<file path="src/rtl/modn_pkg.sv">
// Shared types and constants for the programmable modulus counter family.
//   dir_e   : count direction (DIR_UP / DIR_DOWN)
//   MIN_MOD : smallest legal modulus
package modn_pkg;

    typedef enum logic {
        DIR_UP   = 1'b0,
        DIR_DOWN = 1'b1
    } dir_e;

    localparam int MIN_MOD = 2;

endpackage : modn_pkg

</file>
<file path="src/rtl/prog_mod_n_counter.sv">
// Runtime-programmable modulus counter (up/down, modulo 2..MAX_N).
// Ports:
//   clk       : clock, rising edge
//   rst_n     : asynchronous active-low reset
//   enable    : advance the count this cycle
//   dir       : 0 = up, 1 = down (modn_pkg::dir_e)
//   clear     : synchronous clear of count, tc, wrap_cnt, err
//   load      : load load_val into count
//   load_val  : value to load (must be < modulus)
//   mod_wr    : write mod_in as the new modulus
//   mod_in    : new modulus (MIN_MOD..MAX_N)
//   count     : current count, always < modulus
//   modulus   : active modulus
//   tc        : one-cycle pulse on the cycle after each wrap edge
//   wrap_cnt  : wraps since reset/clear, saturating at all-ones
//   err       : sticky flag for illegal mod_wr / load, cleared by clear
// Per-cycle priority: clear > mod_wr > load > enable.
module prog_mod_n_counter
    import modn_pkg::*;
#(
    parameter int MAX_N     = 16,
    parameter int DEFAULT_N = 10,
    parameter int CW        = $clog2(MAX_N),
    parameter int MW        = $clog2(MAX_N + 1),
    parameter int WRAP_W    = 8
) (
    input  logic              clk,
    input  logic              rst_n,
    input  logic              enable,
    input  logic              dir,
    input  logic              clear,
    input  logic              load,
    input  logic [CW-1:0]     load_val,
    input  logic              mod_wr,
    input  logic [MW-1:0]     mod_in,
    output logic [CW-1:0]     count,
    output logic [MW-1:0]     modulus,
    output logic              tc,
    output logic [WRAP_W-1:0] wrap_cnt,
    output logic              err
);

    logic [CW-1:0]     r_count;
    logic [MW-1:0]     r_modulus;
    logic              r_tc;
    logic [WRAP_W-1:0] r_wrap_cnt;
    logic              r_err;

    logic [CW-1:0]     w_count_nxt;
    logic [MW-1:0]     w_modulus_nxt;
    logic              w_tc_nxt;
    logic [WRAP_W-1:0] w_wrap_cnt_nxt;
    logic              w_err_nxt;

    logic [MW-1:0]     w_mod_m1;
    logic              w_at_top;
    logic              w_at_zero;
    logic              w_mod_legal;
    logic              w_load_legal;
    logic              w_wrap;

    // Decode helpers; modulus-1 is formed in MW bits so a modulus of MAX_N
    // never overflows and the down-wrap never underflows the count.
    always_comb begin
        w_mod_m1     = r_modulus - MW'(1);
        w_at_top     = (MW'(r_count) == w_mod_m1);
        w_at_zero    = (r_count == {CW{1'b0}});
        w_mod_legal  = (mod_in >= MW'(MIN_MOD)) && (mod_in <= MW'(MAX_N));
        w_load_legal = (MW'(load_val) < r_modulus);
    end

    // Next-state selection in priority order; tc defaults low so it only
    // survives one cycle after a wrap.
    always_comb begin
        w_count_nxt    = r_count;
        w_modulus_nxt  = r_modulus;
        w_tc_nxt       = 1'b0;
        w_wrap_cnt_nxt = r_wrap_cnt;
        w_err_nxt      = r_err;
        w_wrap         = 1'b0;

        if (clear) begin
            w_count_nxt    = {CW{1'b0}};
            w_wrap_cnt_nxt = {WRAP_W{1'b0}};
            w_err_nxt      = 1'b0;
        end else if (mod_wr) begin
            // An illegal write still owns the cycle: load/enable are dropped.
            if (w_mod_legal) begin
                w_modulus_nxt = mod_in;
                w_count_nxt   = {CW{1'b0}};
            end else begin
                w_err_nxt = 1'b1;
            end
        end else if (load) begin
            if (w_load_legal) begin
                w_count_nxt = load_val;
            end else begin
                w_count_nxt = {CW{1'b0}};
                w_err_nxt   = 1'b1;
            end
        end else if (enable) begin
            if (dir_e'(dir) == DIR_DOWN) begin
                if (w_at_zero) begin
                    w_count_nxt = CW'(w_mod_m1);
                    w_wrap      = 1'b1;
                end else begin
                    w_count_nxt = r_count - CW'(1);
                end
            end else begin
                if (w_at_top) begin
                    w_count_nxt = {CW{1'b0}};
                    w_wrap      = 1'b1;
                end else begin
                    w_count_nxt = r_count + CW'(1);
                end
            end
        end else begin
            w_count_nxt = r_count;
        end

        if (w_wrap) begin
            w_tc_nxt = 1'b1;
            if (r_wrap_cnt != {WRAP_W{1'b1}}) begin
                w_wrap_cnt_nxt = r_wrap_cnt + WRAP_W'(1);
            end else begin
                w_wrap_cnt_nxt = r_wrap_cnt;
            end
        end else begin
            w_tc_nxt = 1'b0;
        end
    end

    // Count and modulus state.
    always_ff @(posedge clk or negedge rst_n) begin
        if (!rst_n) begin
            r_count   <= {CW{1'b0}};
            r_modulus <= MW'(DEFAULT_N);
        end else begin
            r_count   <= w_count_nxt;
            r_modulus <= w_modulus_nxt;
        end
    end

    // Terminal-count pulse and saturating wrap counter.
    always_ff @(posedge clk or negedge rst_n) begin
        if (!rst_n) begin
            r_tc       <= 1'b0;
            r_wrap_cnt <= {WRAP_W{1'b0}};
        end else begin
            r_tc       <= w_tc_nxt;
            r_wrap_cnt <= w_wrap_cnt_nxt;
        end
    end

    // Sticky error flag.
    always_ff @(posedge clk or negedge rst_n) begin
        if (!rst_n) begin
            r_err <= 1'b0;
        end else begin
            r_err <= w_err_nxt;
        end
    end

    assign count    = r_count;
    assign modulus  = r_modulus;
    assign tc       = r_tc;
    assign wrap_cnt = r_wrap_cnt;
    assign err      = r_err;

endmodule : prog_mod_n_counter

</file>
<file path="config.mk">
export PLATFORM = asap7
export DESIGN_NAME = prog_mod_n_counter
export DESIGN_NICKNAME = d
export VERILOG_FILES = /design/src/rtl/modn_pkg.sv /design/src/rtl/prog_mod_n_counter.sv
export SDC_FILE = /design/constraint.sdc
export NUM_CORES = 1
export LEC_CHECK = 0
export ABC_AREA = 1
export BUFFER_PORTS_ARGS = -buffer_cell BUFx3_ASAP7_75t_R
export CORE_UTILIZATION = 55
export CORNER = TC
export DETAILED_ROUTE_END_ITERATION = 8
export PLACE_DENSITY_LB_ADDON = 0.15
export SLEW_MARGIN = 30
export SYNTH_ARGS = -nofsm -noshare
export SYNTH_HDL_FRONTEND = slang
export SYNTH_SLANG_ARGS = --single-unit
</file>
<file path="constraint.sdc">
# times in ps, capacitances in fF
create_clock -name clk -period 630 [get_ports clk]
set_input_delay 126 -clock clk [delete_from_list [all_inputs] [get_ports clk]]
set_output_delay 126 -clock clk [all_outputs]
set_load 1 [all_outputs]
</file>
==> results of run 1 <==
cells in the mapped netlist:
| cell | instances | share of area (%) |
|---|---|---|
| INVx2 | 4 | 0.95 |
| AOI21x1 | 13 | 6.2 |
| BUFx3 | 2 | 0.71 |
| AND2x6 | 1 | 0.71 |
| BUFx12f | 2 | 2.1 |
| DFFASRHQNx1 | 19 | 29 |
| BUFx4f | 1 | 0.47 |
| OAI22x1 | 3 | 1.8 |
| XOR2x1 | 2 | 1.4 |
| NAND3x1 | 9 | 5.9 |
| OAI21x1 | 15 | 7.1 |
| XOR2x2 | 9 | 5.9 |
| NOR3x1 | 2 | 1.3 |
| NOR2x2 | 1 | 0.59 |
| NAND2x1 | 19 | 6.8 |
| AND3x1 | 3 | 1.1 |
| AO21x1 | 11 | 3.9 |
| OA21x2 | 5 | 2.1 |
| BUFx2 | 1 | 0.30 |
| INVx1 | 32 | 5.7 |
| TIEHIx1 | 1 | 0.18 |
| AND2x2 | 8 | 2.8 |
| NAND2x2 | 3 | 1.8 |
| INVx3 | 1 | 0.30 |
| NOR2x1 | 19 | 6.8 |
| OR3x1 | 3 | 1.1 |
| BUFx6f | 2 | 1.2 |
| AND2x4 | 1 | 0.59 |
| AOI22x1 | 1 | 0.59 |
| AND3x2 | 1 | 0.42 |
registers in the layout (all words and copies together), names as in the netlist:
signal and flops:
err 1, count 4, tc 1, wrap_cnt 8, modulus 5
layer usage:
layer	up-vias	routed length, µm	track usage (%)
M4	23	23	1.94
M1	680	-	-
M6	0	0	0
M2	850	165	15.6
M5	0	18	2.55
M3	64	187	12.9
M7	-	0	0
kinds of logic after synthesis:
logic type	after synthesis	share of synthesized area [%]
flip-flops	19	29.3
XOR/XNOR	11	7.30
AO/OA/AOI/OAI	48	21.7
buffers and inverters	45	11.8
other	1	0.178
AND/OR/NAND/NOR	70	29.8
stage by stage:
step	hold slack (ps)	worst slack (ps)	cells	utilization (%)	power [mW]
after floorplan	54.9	322	212	-	0.0789
after detailed placement	58.1	263	286	66.3	0.0843
after global routing	58.7	250	290	67.0	0.106
final	55.9	257	290	67.0	0.101
after global placement	56.8	268	286	66.3	0.0840
after CTS	56.1	258	290	67.0	0.102
power groups by stage:
stage / clock, mW / sequential, mW / combinational, mW
3_3_place_gp: 0 / 0.0345 / 0.0495
2_1_floorplan: 0 / 0.0296 / 0.0493
3_5_place_dp: 0 / 0.0346 / 0.0497
4_1_cts: 0.0186 / 0.0338 / 0.0497
5_1_grt: 0.0197 / 0.0341 / 0.0519
6_report: 0.0183 / 0.0337 / 0.0494
cells in the final DEF (no fill, tap or decap):
master | Yosys | layout
OR3x1 | 3 | 3
NAND3x1 | 9 | 9
AND3x2 | 1 | 1
AND2x6 | 1 | 1
AOI21x1 | 13 | 13
NOR3x1 | 2 | 2
NOR2x2 | 1 | 1
NOR2x1 | 19 | 19
TIEHIx1 | 1 | 19
INVx3 | 1 | 1
OA21x2 | 5 | 5
AOI22x1 | 1 | 1
INVx4 | 0 | 1
AND2x2 | 8 | 8
OAI21x1 | 15 | 15
OAI22x1 | 3 | 3
BUFx3 | 2 | 34
XOR2x1 | 2 | 2
INVx2 | 4 | 4
AO21x1 | 11 | 11
BUFx2 | 1 | 3
NAND2x2 | 3 | 3
AND2x4 | 1 | 1
NAND2x1 | 19 | 19
INVx1 | 32 | 32
AND3x1 | 3 | 3
XOR2x2 | 9 | 9
DFFASRHQNx1 | 19 | 19
worst paths after layout:
path | from | to | cells past startpoint
max | modulus[0]$_DFFE_PN0P_ | wrap_cnt[4]$_DFFE_PN0P_ | 9
min | wrap_cnt[3]$_DFFE_PN0P_ | wrap_cnt[3]$_DFFE_PN0P_ | 1
max reg2reg | modulus[0]$_DFFE_PN0P_ | wrap_cnt[4]$_DFFE_PN0P_ | 9
min reg2reg | wrap_cnt[3]$_DFFE_PN0P_ | wrap_cnt[3]$_DFFE_PN0P_ | 1
max in group asynchronous | rst_n | modulus[3]$_DFFE_PN1P_ | 1
min in group asynchronous | rst_n | tc$_DFF_PN0_ | 1
layout make-up:
| class | instances | area [µm²] | share of cell area, % |
|---|---|---|---|
| clock inverter | 1 | 0.0875 | 0.303 |
| multi-input combinational | 129 | 14.4 | 50.0 |
| clock buffer | 3 | 0.219 | 0.758 |
| tie | 19 | 0.831 | 2.88 |
| tap | 48 | 1.40 | 4.85 |
| timing repair buffer | 34 | 2.97 | 10.3 |
| inverter | 37 | 1.71 | 5.91 |
| sequential | 19 | 7.20 | 25.0 |
==> impl_metrics.tcl, run 1 <==
set metrics [dict create \
    cts_hold_buf 0 \
    worst-path-buf-inv 0 \
    die_height_um 8.68 \
    drt_iter0_markers 20 \
    ir_drop_mv 1.13 \
    drt_first_pass_iters 2 \
    die-area_um2 75.4 \
    n_antenna_cell 0 \
    port_buffers 34 \
    drv_slew 0 \
    synth_sequential_area_ratio_pct 29.3 \
    power_density_nw_per_um2 3510 \
    clk_latency_ps 48 \
    areaGrowthSynthToFinish_pct 17.4 \
    relSlewSlack_pct 63.8 \
    clock_skew_ps 4.25 \
    syn_area_per_cell_um2 0.127 \
    tightest_slew_ps 116 \
    avgRoutedWirePerCell_um 1.36 \
    drive_gt1_share_pct 29.8 \
    clk_path_buf_depth 2 \
    cp-end-kind "register" \
    root_buffer "BUFx2" \
    finalSetupTns_ps 0 \
    r2r_slack_ps 257 \
    switching_share_pct 45.6 \
    yosysWarnings 1 \
    required_ps 663 \
    dp_hpwl_um 339 \
    nets 259 \
    postSynthCellCount 194 \
    hold_viol 0 \
    h-tree-depth 1 \
    fp.dieW_um 8.68 \
    drc 0 \
    fin_area_um2 28.9 \
    cts_resized 0 \
    synth_seq_cells 19 \
    dpl-instance-area_um2 28.5 \
    start_util_pct 57.1 \
    grt_pass1_wl_um 663 \
    grt_pass1_vias 1560 \
    fin_crit_ps 373 \
    totalWireLength_um 395 \
    ant_nets 0 \
    worst-path-max-fanout 10 \
    power_leakage_nw 21.4 \
    drv_cap 0 \
    grt_max_degree 20 \
    row_count 24 \
    vias_per_cell 5.58 \
    cts_setup_buffers 0 \
    period_share_pct 59.2 \
    fmax_mhz 2680 \
    clk_pin_slew_ps 38 \
    power.share.clock_pct 18.1 \
    path_common_cell "NAND2x2" \
    critPathMaxStageDelay_ps 111 \
    grt_usage_pct 6.74 \
    gr-total-overflow 0 \
    n_fill_cell 270 \
    synth_area_um2 24.6 \
    synth_cell_types 30 \
    critPathKind "register to register" \
    hold_path_class "register to register" \
    io_pins 35 \
    rsz0062_at_grt "false" \
    seqPwrFrac_pct 33.2 \
    p_int_uw 55.1 \
    cp.arrival_ps 406 \
    routabilityCongestion 0.501 \
    p_switching_uw 46.3 \
    slowest_stage "DFFASRHQNx1" \
    cts_tree "built" \
    cts.sinks 19 \
    vias 1617 \
    comb_power_share_pct 48.7 \
    start_kind "register" \
    path_cells "NAND2x2, NOR2x2, XOR2x1, NOR2x1, NAND3x1, AOI21x1, AND2x6, NAND2x1, NAND2x2" \
    coreArea_um2 43.0 \
    numCtsBuffers 3 \
    path_delay_family "simple AND/OR/NAND/NOR gates" \
    status "finished clean" \
    setup_viol 0 \
]
No activity file was read; power rests on OpenSTA's default activity.
==> run 2, diff against run 1 <==
--- a/config.mk
+++ b/config.mk
@@ -5,7 +5,7 @@
 export SDC_FILE = /design/constraint.sdc
 export NUM_CORES = 1
 export LEC_CHECK = 0
-export ABC_AREA = 1
+export ABC_AREA = 0
 export BUFFER_PORTS_ARGS = -buffer_cell BUFx3_ASAP7_75t_R
 export CORE_UTILIZATION = 55
 export CORNER = TC
==> constraint.sdc (replaced) <==
# times in ps, capacitances in fF
create_clock -name clk -period 380 [get_ports clk]
set_input_delay 76 -clock clk [delete_from_list [all_inputs] [get_ports clk]]
set_output_delay 76 -clock clk [all_outputs]
set_load 1 [all_outputs]
==> run 2 against run 1 <==
Net effect: global-route usage up 1.5 points; maximum frequency is 4.5% higher; register-to-register slack lost 230 ps; sequential power up 55%; sequential share of layout area increased by 2.5 points; clock-buffer cell count stayed put; first-iteration DRC count increased by 110%; clock power increased by 62%; critical path depth shrank 2; via count rose by 1.9%; synthesized cell count decreased by 16%.
==> impl_metrics.tcl, run 2 <==
set metrics [dict create \
    status "finished clean" \
    setup_viol 0 \
    fin_area_um2 26.2 \
    drv_cap 0 \
    cts_hold_buf 0 \
    synth_area_um2 21.3 \
    pre_cts_ws_ps 28.2 \
    ys_top_cells_by_area "DFFASRHQNx1 34%, OR3x1 5.7%, INVx1 5.3%, AND3x1 4.5%, OAI21x1 4.4%" \
    ir_drop_mv 2.51 \
    drt_first_pass_iters 4 \
    totalWireLength_um 427 \
    grt_usage_pct 8.19 \
    period_share_pct 94.0 \
    yosysTopAreaCellShare_pct 33.8 \
    cts_resized 0 \
    vias_per_cell 6.34 \
    synth_cell_types 35 \
    h-tree-depth 1 \
    grt_pass1_vias 1577 \
    fp.dieW_um 8.22 \
    dpl-instance-area_um2 25.9 \
    path_cells "AND3x4, AOI211x1, AOI211x1, OA211x2, OAI21x1, NOR3x1, AOI211x1" \
    clk_pin_slew_ps 38 \
    total_power_uw 159 \
    routabilityCongestion 0.516 \
    areaGrowthSynthToFinish_pct 22.9 \
    synth_top_area_cell "DFFASRHQNx1" \
    ant_nets 0 \
    tightest_slew_ps 119 \
    worst-path-buf-inv 0 \
    clk_latency_ps 48 \
    seqCellArea_um2 7.20 \
    hold_path_class "primary input to asynchronous set/reset pin" \
    cts_tree "built" \
    port_buffers 34 \
    power_leakage_nw 19.7 \
    synth-async-reset-ratio_pct 100 \
    final_common_cell "BUFx3" \
    clock_skew_ps 5.43 \
    synth_seq_cells 19 \
    n_fill_cell 223 \
    slowest_stage "DFFASRHQNx1" \
    yosysWarnings 1 \
    n_antenna_cell 0 \
    relSlewSlack_pct 62.8 \
    cts_setup_buffers 0 \
    nets 233 \
    finalSetupTns_ps 0 \
    row_count 22 \
    path_common_cell "AOI211x1" \
    io_pins 35 \
    avgRoutedWirePerCell_um 1.64 \
    start_util_pct 58.3 \
    cp-end-kind "register" \
    postSynthCellCount 163 \
    multi_input_area_um2 12.0 \
    drt_iter0_markers 42 \
    synth.most_common_cell "INVx1" \
    fin_crit_ps 357 \
    grt_max_degree 20 \
    drv_slew 0 \
    layout_common_cells "38 x BUFx3, 26 x INVx1, 19 x DFFASRHQNx1, 19 x TIEHIx1, 14 x OR3x1" \
    drive_gt1_share_pct 35.2 \
    critPathKind "register to register" \
    whs_ps 21.8 \
    cts.sinks 19 \
    power_density_nw_per_um2 6060 \
    worst-path-max-fanout 13 \
    path_delay_family "compound AO/OA/AOI/OAI gates" \
    synth_sequential_area_ratio_pct 33.8 \
    start_kind "register" \
    vias 1648 \
    fmax_mhz 2800 \
    clk_path_buf_depth 2 \
    numCtsBuffers 3 \
    die-area_um2 67.6 \
    hold_viol 0 \
    synth_commonest_cells "26 x INVx1, 19 x DFFASRHQNx1, 14 x OR3x1" \
    drc 0 \
    cp.arrival_ps 387 \
    gr-total-overflow 0 \
    rsz0062_at_grt "false" \
    grt_pass1_wl_um 713 \
    syn_area_per_cell_um2 0.131 \
    dp_hpwl_um 356 \
    root_buffer "BUFx2" \
    coreArea_um2 36.6 \
    required_ps 409 \
    ys.flop_type "DFFASRHQNx1" \
    largest_reg_flops 8 \
    finalWorstSetupSlack_ps 22.8 \
    die_height_um 8.22 \
    critPathMaxStageDelay_ps 93 \
]
## run 2: worst paths after layout
kind	from	end	slack [ps]	cells past startpoint
setup / recovery	modulus[0]$_DFFE_PN0P_	wrap_cnt[3]$_DFFE_PN0P_	23	7
hold / removal	rst_n	tc$_DFF_PN0_	22	1
setup reg to reg	modulus[0]$_DFFE_PN0P_	wrap_cnt[3]$_DFFE_PN0P_	23	7
hold reg to reg	err$_DFFE_PN0P_	err$_DFFE_PN0P_	61	1
max in group asynchronous	rst_n	modulus[1]$_DFFE_PN1P_	314	1
min in group clk	clear	err$_DFFE_PN0P_	41	2
## run 2: final cells by class
cell class | instances | area share [%]
Multi-Input combinational cell | 109 | 46.0
Tap cell | 44 | 4.90
Clock inverter | 1 | 0.334
Clock buffer | 3 | 0.835
Timing Repair Buffer | 38 | 12.7
Sequential cell | 19 | 27.5
Tie cell | 19 | 3.17
Inverter | 27 | 4.57
## run 2: cells by family after synthesis
family | after synthesis | share of synthesized area [%]
XOR/XNOR | 8 | 6.23
AND/OR/NAND/NOR | 55 | 24.3
buffers and inverters | 34 | 9.45
AO/OA/AOI/OAI | 44 | 24.7
other | 1 | 0.205
adder cells (fa/ha/maj) | 2 | 1.30
flip-flops | 19 | 33.8
## run 2: power by group
group	internal (mW)	total [mW]	switching [mW]
Sequential	0.0443	0.0523	0.00795
Combinational	0.0409	0.0766	0.0357
Clock	0.00947	0.0297	0.0202
## run 2: metrics by stage
stage | instances | util [%]
2_1_floorplan | 181 | -
3_3_place_gp | 256 | 70.8
3_5_place_dp | 256 | 70.8
4_1_cts | 260 | 71.6
5_1_grt | 260 | 71.6
6_report | 260 | 71.6
## run 2: per-layer routing
metal | up-vias | track usage [%] | routed length [µm]
M5 | 0 | 2.38 | 16
M6 | 0 | 0 | 0
M3 | 124 | 16.7 | 216
M2 | 866 | 18.4 | 143
M4 | 22 | 2.58 | 51
M7 | - | 0 | 0
M1 | 636 | - | -
